--- src/rtl/tdc_pkg.sv ---
`default_nettype none
// ============================================================================
//  Module      : tdc_pkg
//  Description : Shared types and default constants for the TDC coarse/fine
//                splitter: FSM state encoding, default widths and divisor.
//  Revision    : 1.0 - initial release
// ============================================================================
package tdc_pkg;

    // Default fine-unit input width, coarse output width, fine output width
    localparam int C_IN_W    = 37;
    localparam int C_Q_W     = 32;
    localparam int C_FRAC_W  = 7;
    // Fine units per coarse tick
    localparam int C_DIVISOR = 50;

    // Divider controller states
    typedef enum logic [1:0] {
        ST_IDLE = 2'd0,
        ST_CALC = 2'd1,
        ST_DONE = 2'd2
    } tdc_state_t;

endpackage : tdc_pkg
`default_nettype wire

--- src/rtl/tdc_div_step.sv ---
`default_nettype none
// ============================================================================
//  Module      : tdc_div_step
//  Description : One restoring-division step. The next dividend bit is shifted
//                into the partial remainder; if the result reaches DIVISOR,
//                DIVISOR is subtracted and the quotient bit is 1.
//  Revision    : 1.0 - initial release
// ============================================================================
module tdc_div_step
    import tdc_pkg::*;
#(
    parameter int FRAC_W  = C_FRAC_W,
    parameter int DIVISOR = C_DIVISOR
) (
    input  logic [FRAC_W:0] i_rem,
    input  logic            i_bit,
    output logic [FRAC_W:0] o_rem_next,
    output logic            o_q_bit
);

    // One bit wider than the remainder so the shifted value never wraps
    logic [FRAC_W+1:0] w_shifted;
    logic [FRAC_W+1:0] w_diff;

    assign w_shifted = {i_rem, i_bit};
    assign w_diff    = w_shifted - (FRAC_W+2)'(DIVISOR);

    // Compare-and-subtract; remainder stays below DIVISOR after every step
    always_comb begin
        o_q_bit    = 1'b0;
        o_rem_next = (FRAC_W+1)'(w_shifted);
        if (w_shifted >= (FRAC_W+2)'(DIVISOR)) begin
            o_q_bit    = 1'b1;
            o_rem_next = (FRAC_W+1)'(w_diff);
        end
    end

endmodule : tdc_div_step
`default_nettype wire

--- src/rtl/tdc_split_x50.sv ---
`default_nettype none
// ============================================================================
//  Module      : tdc_split_x50
//  Description : Splits a fine-unit time value into coarse ticks (quotient)
//                and fine residue (remainder) by a constant DIVISOR, using a
//                bit-serial restoring divider (IN_W steps, MSB first).
//                Optional feature macro: TDC_SPLIT_DROP_CNT_EN adds an 8-bit
//                saturating count of inputs dropped while busy.
//  Revision    : 1.0 - initial release
// ============================================================================
module tdc_split_x50
    import tdc_pkg::*;
#(
    parameter int IN_W    = C_IN_W,
    parameter int Q_W     = C_Q_W,
    parameter int FRAC_W  = C_FRAC_W,
    parameter int DIVISOR = C_DIVISOR
) (
    input  logic              clk,
    input  logic              rst,
    input  logic [IN_W-1:0]   in_data,
    input  logic              in_dval,
    output logic              busy,
    output logic [Q_W-1:0]    int_out,
    output logic [FRAC_W-1:0] frac_out,
    output logic              out_dval
`ifdef TDC_SPLIT_DROP_CNT_EN
    ,
    output logic [7:0]        drop_cnt
`endif
);

    localparam int                 C_CNT_W    = (IN_W > 1) ? $clog2(IN_W) : 1;
    localparam logic [C_CNT_W-1:0] C_CNT_LOAD = C_CNT_W'(IN_W - 1);

    tdc_state_t         r_state;
    logic [C_CNT_W-1:0] r_cnt;
    logic [FRAC_W:0]    r_rem;
    // Dividend bits shift out of the top while quotient bits shift in at the
    // bottom; after IN_W steps the register holds the full quotient.
    logic [IN_W-1:0]    r_shift;

    logic [FRAC_W:0]    w_rem_next;
    logic               w_q_bit;
    logic [IN_W-1:0]    w_shift_next;

    assign w_shift_next = (r_shift << 1) | IN_W'(w_q_bit);

    tdc_div_step #(
        .FRAC_W  (FRAC_W),
        .DIVISOR (DIVISOR)
    ) u_div_step (
        .i_rem      (r_rem),
        .i_bit      (r_shift[IN_W-1]),
        .o_rem_next (w_rem_next),
        .o_q_bit    (w_q_bit)
    );

    // Controller: accept in IDLE/DONE, step in CALC, publish on CALC exit
    always_ff @(posedge clk) begin
        if (rst) begin
            r_state  <= ST_IDLE;
            r_cnt    <= '0;
            r_rem    <= '0;
            r_shift  <= '0;
            busy     <= 1'b0;
            out_dval <= 1'b0;
            int_out  <= '0;
            frac_out <= '0;
        end else begin
            case (r_state)
                ST_IDLE, ST_DONE: begin
                    out_dval <= 1'b0;
                    if (in_dval) begin
                        r_shift <= in_data;
                        r_cnt   <= C_CNT_LOAD;
                        r_rem   <= '0;
                        busy    <= 1'b1;
                        r_state <= ST_CALC;
                    end else begin
                        r_state <= ST_IDLE;
                    end
                end
                ST_CALC: begin
                    r_shift <= w_shift_next;
                    r_rem   <= w_rem_next;
                    if (r_cnt == '0) begin
                        int_out  <= Q_W'(w_shift_next);
                        frac_out <= w_rem_next[FRAC_W-1:0];
                        out_dval <= 1'b1;
                        busy     <= 1'b0;
                        r_state  <= ST_DONE;
                    end else begin
                        r_cnt <= r_cnt - C_CNT_W'(1);
                    end
                end
                default: begin
                    busy     <= 1'b0;
                    out_dval <= 1'b0;
                    r_state  <= ST_IDLE;
                end
            endcase
        end
    end

`ifdef TDC_SPLIT_DROP_CNT_EN
    // Count inputs that arrive while a division is running, saturating at 255
    always_ff @(posedge clk) begin
        if (rst) begin
            drop_cnt <= 8'd0;
        end else if (in_dval && (r_state == ST_CALC) && (drop_cnt != 8'hFF)) begin
            drop_cnt <= drop_cnt + 8'd1;
        end
    end
`endif

endmodule : tdc_split_x50
`default_nettype wire

--- config.mk ---
export PLATFORM = asap7
export DESIGN_NAME = tdc_split_x50
export DESIGN_NICKNAME = d
export VERILOG_FILES = /design/src/rtl/tdc_pkg.sv /design/src/rtl/tdc_div_step.sv /design/src/rtl/tdc_split_x50.sv
export SDC_FILE = /design/constraint.sdc
export NUM_CORES = 1
export LEC_CHECK = 0
export BUFFER_PORTS_ARGS = -buffer_cell BUFx3_ASAP7_75t_R
export CAP_MARGIN = 10
export CORE_UTILIZATION = 51
export CORNER = BC
export DETAILED_ROUTE_END_ITERATION = 10
export PLACE_DENSITY = 0.84
export SLEW_MARGIN = 20
export SYNTH_ARGS = -nofsm -noshare
export SYNTH_HDL_FRONTEND = slang
export SYNTH_SLANG_ARGS = --single-unit
--- constraint.sdc ---
# times in ps, capacitances in fF
create_clock -name clk -period 200 [get_ports clk]
set_input_delay 20 -clock clk [delete_from_list [all_inputs] [get_ports clk]]
set_output_delay 20 -clock clk [all_outputs]
set_load 5 [all_outputs]
==> flow_metrics.env, run 1 <==
export IMPL_combinationalPowerShare_pct=22.2
export IMPL_synth_commonest_cells="94 x DFFHQNx1, 87 x INVx1, 46 x NOR2x1"
export IMPL_end_kind="flop"
export IMPL_clkTransAtPathRegs_ps=23
export IMPL_nNetsFinal=613
export IMPL_cp_arrival_ps=226
export IMPL_n_antenna_cell=0
export IMPL_yosysUniqueCellTypes=29
export IMPL_m2Wirelength_um=436
export IMPL_worst_pin_slew_ps=98.61
export IMPL_fin_crit_sh_pct=95.17
export IMPL_syn_num_nets=498
export IMPL_hold_slack_ps=7.062
export IMPL_finalWirelength_um=1205
export IMPL_m3_length_um=608
export IMPL_clkLatencyLatePin_ps=49
export IMPL_synth_flop_cell="DFFHQNx1"
export IMPL_grt_setup_unrepaired="no"
export IMPL_synth_largest_area_cell="DFFHQNx1"
export IMPL_via_per_inst=6.820
export IMPL_cts_root_buf="BUFx4"
export IMPL_drt_iter0_drc=186
export IMPL_yosysWarnings=1
export IMPL_finalSetupViolations=0
export IMPL_skew_ps=3.464
export IMPL_synthArstFlopShare_pct=0
export IMPL_start_util_pct=51.82
export IMPL_overflow=0
export IMPL_critPathLaunchType="flop"
export IMPL_hold_class="in2reg"
export IMPL_grt_pass1_vias=4441
export IMPL_place_congestion=0.5249
export IMPL_ant_nets=0
export IMPL_p_int_mw=1.051
export IMPL_utilization_pct=62.89
export IMPL_switching_share_pct=31.78
export IMPL_first_pass_iters=4
export IMPL_synth_most_common_cell="DFFHQNx1"
export IMPL_synth_compound_area_share_pct=29.52
export IMPL_min_period_ps=190.3
export IMPL_p_total_mw=1.540
export IMPL_track_usage_pct=8.883
export IMPL_p_leak_nw=44.44
export IMPL_instances_no_fill=657
export IMPL_hold_violations=0
export IMPL_cts_num_sinks=94
export IMPL_worst_r2r_path_depth=5
export IMPL_grt_pass1_wl_um=1975
export IMPL_cts_tree="built"
export IMPL_ir_drop_uv=9941
export IMPL_critPathMaxFanout=26
export IMPL_required_ps=235
export IMPL_cts_buffers=9
export IMPL_hpwlAfterDp_um=823.4
export IMPL_die_x_um=12.91
export IMPL_vias=4481
export IMPL_p_switching_mw=0.4894
export IMPL_htreeDepth=3
export IMPL_synth_area_top_cells="DFFHQNx1 45%, OAI22x1 8.4%, AO32x1 7.9%"
export IMPL_cts_buffer_depth=2
export IMPL_synth_area_um2=60.74
export IMPL_io_pin_count=81
export IMPL_synthAdderAreaFrac_pct=0
export IMPL_slew_headroom_pct=69.18
export IMPL_m4_length_um=115
export IMPL_synth_xor_area_share_pct=0.5281
export IMPL_area_delta_synth_final_pct=21.36
export IMPL_drv_cap=0
export IMPL_synth_top_area_share_pct=45.13
export IMPL_grt_max_degree=49
export IMPL_wire_per_inst_um=1.834
export IMPL_ys_ff_latch=94
export IMPL_slew_viol_final=0
export IMPL_status="completed"
export IMPL_place_inst=600
export IMPL_timing_fmax_mhz=5254
export IMPL_cts_setup_buffers=0
export IMPL_power_density_mw_per_mm2=20890
export IMPL_drc=0
export IMPL_syn_inst=458
export IMPL_die_y_um=12.91
export IMPL_synth_comb_area_leader="compound AO/OA/AOI/OAI gates"
export IMPL_die_area_um2=166.7
export IMPL_synth_seq_area_share_pct=45.13
export IMPL_avgSynthCellArea_um2=0.1326
export IMPL_hold_path_depth=4
export IMPL_core_um2=117.2
export IMPL_p_seq_share_pct=52.1
export IMPL_critical_path_class="reg2reg"
export IMPL_setup_tns_ps=0
export IMPL_portBuffers=80
export IMPL_yosys_area_share_simple_pct=13.54
export IMPL_drive_above_1_share_pct=38.65
export IMPL_rows=40
export IMPL_clock_power_share_pct=25.7
-- final cells by class --
type | count | area, um2
Tap cell | 80 | 2.333
Timing Repair Buffer | 143 | 12.13
Clock inverter | 6 | 0.5832
Inverter | 87 | 3.805
Sequential cell | 94 | 27.41
Multi-Input combinational cell | 238 | 26.54
Fill cell | 557 | 43.51
Clock buffer | 9 | 0.9185
-- layout by cell type, fill, tap and decap left out, types with 6 or more instances in the layout --
cell and count:
AO32x1 41, NAND2x1 6, AOI21x1 6, OA21x2 42, DFFHQNx1 94, AND3x1 8
BUFx2 42, AO21x1 10, BUFx4 9, INVx1 87, AND2x2 6, BUFx3 97
OAI22x1 35, NOR2x1 46
-- final timing paths --
| check | startpoint | slack [ps] | end |
|---|---|---|---|
| max reg2reg | r_cnt[2] | 10 | int_out[12] |
| min reg2reg | int_out[28] | 36 | int_out[28] |
| max | r_cnt[2] | 10 | int_out[12] |
| min | in_data[7] | 7 | r_shift[7] |
-- cell families after synthesis --
kind of cell | count (synthesis)
buf+inv | 126
flops | 94
compound gates | 149
simple gates | 87
xor+xnor | 2
-- power groups by stage --
stage	clock (mW)	combinational [mW]	sequential (mW)
5_1_grt	0.419	0.355	0.806
4_1_cts	0.398	0.341	0.803
3_5_place_dp	0	0.320	0.831
6_report	0.396	0.342	0.803
2_1_floorplan	0	0.264	0.828
3_3_place_gp	0	0.316	0.830
-- sequential cells by signal, indices dropped and copies added (netlist names) --
signal and count:
busy 1, r_rem 8, frac_out 7, r_state 2, r_cnt 6, out_dval 1, r_shift 37, int_out 32
-- metal layers --
| layer | GRT usage, % | part of all wire [%] | vias to the layer above |
|---|---|---|---|
| M1 | - | - | 1796 |
| M2 | 19.19 | 36 | 2351 |
| M3 | 18.96 | 50 | 277 |
| M4 | 2.333 | 9.5 | 57 |
| M5 | 2.658 | 3.7 | 0 |
| M6 | 0 | 0 | 0 |
| M7 | 0 | 0 | - |
-- per-stage QoR --
step                area, um2  worst slack, ps
floorplan               60.74            3.476
global placement        69.09            14.99
detailed placement      69.09            10.34
CTS                     73.66            13.31
global route            73.72            5.530
finish                  73.72            9.651
-- worst max-delay path, stage by stage (launching register included) --
cell      delay [ps]
DFFHQNx1          47
AND4x1            31
AND2x6            29
AO21x1            20
BUFx6f            23
OAI22x1           16
-- what timing repair did --
item / CTS / global route
hold buffers: 42 / 0
resized for setup: 0 / 1
setup endpoints to repair: 0 / 1
endpoints found under the hold margin: 43 / 0
(Power assumes the default switching activity.)
==> inputs of run 2 (changes only) <==
--- a/config.mk
+++ b/config.mk
@@ -7,10 +7,10 @@
 export LEC_CHECK = 0
 export BUFFER_PORTS_ARGS = -buffer_cell BUFx3_ASAP7_75t_R
 export CAP_MARGIN = 10
-export CORE_UTILIZATION = 51
+export CORE_UTILIZATION = 57
 export CORNER = BC
 export DETAILED_ROUTE_END_ITERATION = 10
-export PLACE_DENSITY = 0.84
+export PLACE_DENSITY = 0.88
 export SLEW_MARGIN = 20
 export SYNTH_ARGS = -nofsm -noshare
 export SYNTH_HDL_FRONTEND = slang
==> constraint.sdc (replaced) <==
# times in ps, capacitances in fF
create_clock -name clk -period 180 [get_ports clk]
set_input_delay 18 -clock clk [delete_from_list [all_inputs] [get_ports clk]]
set_output_delay 18 -clock clk [all_outputs]
set_load 5 [all_outputs]
==> run 2 against run 1 <==
Die area down 8.9%. Register-to-register slack worse by 6 ps. Maximum frequency up 8.1%. Setup slack worse by 5.8 ps. Hold slack worse by 4.4 ps. Flip-flop and latch count unchanged. Critical path depth unchanged. Final cell count up 2.3%. Critical path type unchanged. Largest power group unchanged.
==> flow_metrics.env, run 2 (synthesis results as in run 1) <==
export IMPL_drt_iter0_drc=158
export IMPL_drive_above_1_share_pct=40.97
export IMPL_seq_area_um2=27.41
export IMPL_place_ws_ps=9.216
export IMPL_top_register="r_shift"
export IMPL_timing_fmax_mhz=5678
export IMPL_vias=4679
export IMPL_wire_per_inst_um=1.927
export IMPL_worst_pin_slew_ps=109.7
export IMPL_drc=0
export IMPL_clkTransAtPathRegs_ps=36
export IMPL_p_int_mw=1.352
export IMPL_finalInstanceArea_um2=76.22
export IMPL_overflow=0
export IMPL_status="completed"
export IMPL_min_period_ps=176.1
export IMPL_biggestRegsByFlops="r_shift x37, int_out x32, r_rem x8"
export IMPL_clock_power_share_pct=31.7
export IMPL_combinationalPowerShare_pct=21.2
export IMPL_hpwlAfterDp_um=863.8
export IMPL_via_per_inst=6.963
export IMPL_grt_pass1_vias=4515
export IMPL_hold_violations=0
export IMPL_placed_area_um2=69.82
export IMPL_start_util_pct=59.26
export IMPL_cts_buffer_depth=2
export IMPL_cts_tree="built"
export IMPL_critPathSlowestCell="DFFHQNx1"
export IMPL_cts_buffers=9
export IMPL_area_delta_synth_final_pct=25.49
export IMPL_p_leak_nw=47.45
export IMPL_largest_reg_flops=37
export IMPL_crit_family="flip-flops"
export IMPL_path_cells="AND2x2 -> AND2x6 -> AO21x1 -> BUFx10 -> OAI22x1"
export IMPL_slew_viol_final=0
export IMPL_drv_cap=0
export IMPL_finalSetupViolations=0
export IMPL_track_usage_pct=10.59
export IMPL_switching_share_pct=28.87
export IMPL_place_congestion=0.5245
export IMPL_die_area_um2=151.8
export IMPL_grt_setup_unrepaired="no"
export IMPL_fin_ws_ps=3.889
export IMPL_first_pass_iters=3
export IMPL_layout_commonest_cell="BUFx3"
export IMPL_cp_arrival_ps=215
export IMPL_finalWirelength_um=1295
export IMPL_htreeDepth=3
export IMPL_io_pin_count=81
export IMPL_ant_nets=0
export IMPL_skew_ps=4.764
export IMPL_grt_pass1_wl_um=2111
export IMPL_critPathMaxFanout=20
export IMPL_multi_input_area_um2=26.49
export IMPL_rows=37
export IMPL_end_kind="flop"
export IMPL_hold_slack_ps=2.666
export IMPL_critical_path_class="reg2reg"
export IMPL_p_seq_share_pct=47.0
export IMPL_p_switching_mw=0.5489
export IMPL_die_x_um=12.32
export IMPL_cts_num_sinks=94
export IMPL_hold_class="in2reg"
export IMPL_required_ps=219
export IMPL_critPathBufInv=1
export IMPL_fin_crit_sh_pct=97.84
export IMPL_place_inst=603
export IMPL_grt_max_degree=49
export IMPL_slew_headroom_pct=65.72
export IMPL_setup_tns_ps=0
export IMPL_ir_drop_uv=11560
export IMPL_p_total_mw=1.901
export IMPL_portBuffers=80
export IMPL_power_density_mw_per_mm2=24940
export IMPL_layout_common_cells="103 x BUFx3, 94 x DFFHQNx1, 86 x INVx1"
export IMPL_nNetsFinal=633
export IMPL_die_y_um=12.32
export IMPL_instances_no_fill=672
export IMPL_num_fill_cells=434
export IMPL_clkLatencyLatePin_ps=52
export IMPL_critPathLaunchType="flop"
export IMPL_cts_root_buf="BUFx2"
export IMPL_core_um2=102.5
export IMPL_critPathMaxStageDelay_ps=51
export IMPL_utilization_pct=74.37
export IMPL_n_antenna_cell=0
==> run 2: cell count changes in the layout (fill, tap and decap cells not counted), moves of 2 or more <==
cell and delta:
BUFx6f +2, BUFx2 +20, INVx5 -2, BUFx24 +3, BUFx3 +6, BUFx4 -9
==> run 2: what timing repair did <==
action,in CTS,in global routing
hold buffers,42,10
endpoints found under the hold margin,47,10
gates resized for setup,0,4
endpoints found under the setup margin,0,28
setup buffers,0,1
==> run 2: per-layer routing <==
| layer | GRT usage (%) | routed length, um |
|---|---|---|
| M7 | 0 | 0 |
| M6 | 0 | 0 |
| M5 | 3.335 | 49 |
| M4 | 3.227 | 160 |
| M3 | 21.41 | 634 |
| M2 | 23.83 | 450 |
==> run 2: final timing paths <==
check | from | to | slack [ps] | cells past startpoint
worst max register to register | r_cnt[4] | int_out[11] | 4 | 5
worst max-delay path | r_cnt[4] | int_out[11] | 4 | 5
worst min-delay path | in_data[21] | r_shift[21] | 3 | 4
worst min register to register | int_out[3] | int_out[3] | 37 | 1
==> run 2: final cells by class <==
cell class              count  share of cell area [%]
clock buffers              13                   2.678
inverters                  87                   5.011
clock inverters             3                  0.4017
multi-input cells         238                   34.76
flip-flops and latches     94                   35.96
well taps                  74                   2.831
repair buffers            163                   18.36
==> run 2: power by group through the flow <==
stage	Combinational [mW]	Sequential [mW]	Clock [mW]
after global placement	0.365	0.923	0
final	0.404	0.894	0.603
after detailed placement	0.368	0.923	0
after floorplan	0.298	0.920	0
after global routing	0.419	0.898	0.626
after CTS	0.392	0.894	0.602
==> run 2: worst reg2reg max path, stage by stage (launching register included) <==
cell and delay, ps:
DFFHQNx1 51, AND2x2 24, AND2x6 21, AO21x1 25, BUFx10 26, OAI22x1 18
==> inputs of run 3 (changes only) <==
--- a/config.mk
+++ b/config.mk
@@ -7,10 +7,11 @@
 export LEC_CHECK = 0
 export BUFFER_PORTS_ARGS = -buffer_cell BUFx3_ASAP7_75t_R
 export CAP_MARGIN = 10
-export CORE_UTILIZATION = 57
+export CORE_UTILIZATION = 40
 export CORNER = BC
 export DETAILED_ROUTE_END_ITERATION = 10
-export PLACE_DENSITY = 0.88
+export PLACE_DENSITY = 0.68
+export SETUP_SLACK_MARGIN = 30.0
 export SLEW_MARGIN = 20
 export SYNTH_ARGS = -nofsm -noshare
 export SYNTH_HDL_FRONTEND = slang
==> run 3 against run 2 <==
Flip-flop and latch count unchanged. Non-clock buffer count increased by 3. Sequential share of layout area is 0.81 points lower. Largest cell class unchanged. Critical path depth is 1 lower. Via count fell by 0.88%. Register-to-register slack better by 12 ps. Hold slack better by 2.5 ps. First-iteration DRC count down 58%. Clock skew shrank 1.4 ps. Core utilization is 22 points lower. Critical path type unchanged. Critical endpoint is now r_shift[12]. Clock power down 16%. Highest routed layer unchanged.
==> flow_metrics.env, run 3 (synthesis results as in run 1) <==
export IMPL_place_ws_ps=10.15
export IMPL_hold_path_end="r_shift[14]"
export IMPL_start_util_pct=40.78
export IMPL_worst_pin_slew_ps=64.74
export IMPL_cts_num_sinks=94
export IMPL_core_um2=148.9
export IMPL_ant_nets=0
export IMPL_hold_path_depth=4
export IMPL_hold_violations=0
export IMPL_portBuffers=80
export IMPL_layout_commonest_cell="BUFx3"
export IMPL_drt_iter0_drc=66
export IMPL_p_leak_nw=49.52
export IMPL_track_usage_pct=7.877
export IMPL_slew_viol_final=0
export IMPL_top_register="r_shift"
export IMPL_layout_common_cells="106 x BUFx3, 90 x DFFHQNx1, 84 x INVx1"
export IMPL_ff2ff_setup_slack_ps=16
export IMPL_grt_max_degree=49
export IMPL_slew_headroom_pct=79.77
export IMPL_n_antenna_cell=0
export IMPL_p_total_mw=1.847
export IMPL_wire_per_inst_um=1.891
export IMPL_overflow=0
export IMPL_timing_fmax_mhz=6083
export IMPL_io_pin_count=81
export IMPL_critPathMaxFanout=42
export IMPL_critPathBufInv=1
export IMPL_place_inst=619
export IMPL_cts_tree="built"
export IMPL_cts_buffer_depth=2
export IMPL_htreeDepth=3
export IMPL_fin_ws_ps=15.61
export IMPL_utilization_pct=52.47
export IMPL_first_pass_iters=4
export IMPL_biggestRegsByFlops="r_shift x37, int_out x32, r_rem x8"
export IMPL_finalWirelength_um=1307
export IMPL_hp_start="in_data[14]"
export IMPL_worst_r2r_endpoint="r_shift[12]"
export IMPL_drc=0
export IMPL_crit_family="compound AO/OA/AOI/OAI gates"
export IMPL_drv_cap=0
export IMPL_status="completed"
export IMPL_ir_drop_uv=5708
export IMPL_skew_ps=3.391
export IMPL_grt_pass1_wl_um=2110
export IMPL_critPathLaunchType="flop"
export IMPL_vias=4638
export IMPL_grt_pass1_vias=4455
export IMPL_cp_arrival_ps=212
export IMPL_place_congestion=0.5298
export IMPL_die_x_um=14.32
export IMPL_end_kind="flop"
export IMPL_die_area_um2=205.1
export IMPL_largest_reg_flops=37
export IMPL_required_ps=228
export IMPL_critPathMaxStageDelay_ps=51
export IMPL_cts_root_buf="BUFx4"
export IMPL_finalSetupViolations=0
export IMPL_cts_buffers=9
export IMPL_worst_r2r_path_depth=4
export IMPL_die_y_um=14.32
export IMPL_critPathSlowestCell="DFFHQNx2"
export IMPL_drive_above_1_share_pct=43.93
export IMPL_clkTransAtPathRegs_ps=22
export IMPL_grt_setup_unrepaired="yes"
export IMPL_rr_startpoint="r_state[0]"
export IMPL_via_per_inst=6.712
export IMPL_critical_path_class="reg2reg"
export IMPL_hold_class="in2reg"
export IMPL_clkLatencyLatePin_ps=49
export IMPL_hpwlAfterDp_um=880.5
export IMPL_area_delta_synth_final_pct=28.66
export IMPL_instances_no_fill=691
export IMPL_nNetsFinal=636
export IMPL_fin_crit_sh_pct=91.33
export IMPL_min_period_ps=164.4
export IMPL_power_density_mw_per_mm2=23640
export IMPL_rows=45
export IMPL_path_cells="AND2x4 -> BUFx5 -> AO32x1 -> OA21x2"
## run 3: report_power, final
| group | total [mW] | internal [mW] | switching (mW) |
|---|---|---|---|
| Sequential | 0.892 | 0.850 | 0.0428 |
| Combinational | 0.451 | 0.224 | 0.227 |
| Clock | 0.504 | 0.228 | 0.276 |
| Total | 1.85 | 1.30 | 0.546 |
## run 3: stage by stage
step / TNS (ps) / hold WS (ps) / cell area (um2)
6_report: 0 / 5.182 / 78.15
5_1_grt: 0 / 2.879 / 78.15
4_1_cts: 0 / 4.315 / 77.48
3_5_place_dp: 0 / 35.65 / 70.60
3_3_place_gp: 0 / 35.81 / 70.60
2_1_floorplan: -21.33 / 22.56 / 61.95
## run 3: layout make-up
cell class / instances / area (um2)
clock buffer: 13 / 1.575
clock inverter: 3 / 0.2916
fill: 744 / 70.79
inverter: 87 / 3.849
multi-input combinational: 238 / 27.12
sequential: 94 / 27.47
tap: 90 / 2.624
timing repair buffer: 166 / 15.22
## run 3: what timing repair did
| item | in CTS | in global routing |
|---|---|---|
| hold buffers | 40 | 0 |
| hold endpoints to repair | 46 | 0 |
| setup buffers | 9 | 3 |
| pin swaps | 3 | 3 |
| gates resized for setup | 28 | 10 |
| endpoints found under the setup margin | 91 | 87 |
| cloned | 4 | 0 |
## run 3: worst max-delay path by stage
stage,start,to,slack [ps],depth (start not counted)
after floorplan,r_cnt[0],r_cnt[5],-9,5
after global placement,r_state[0],r_rem[2],11,5
after detailed placement,r_state[0],r_rem[2],10,5
after CTS,r_cnt[4],int_out[15],23,5
after global routing,r_state[0],int_out[25],18,5
final,r_state[0],r_shift[12],16,4
## run 3: worst min-delay path: cells and delay by family
family	cells	cell delay, ps
AO/OA/AOI/OAI	2	28
buffers and inverters	2	22
## run 3: metal layers
layer,track usage [%],routed length [um]
M7,0,0
M6,0,0
M5,3.149,57
M4,2.180,111
M3,15.79,637
M2,17.23,499
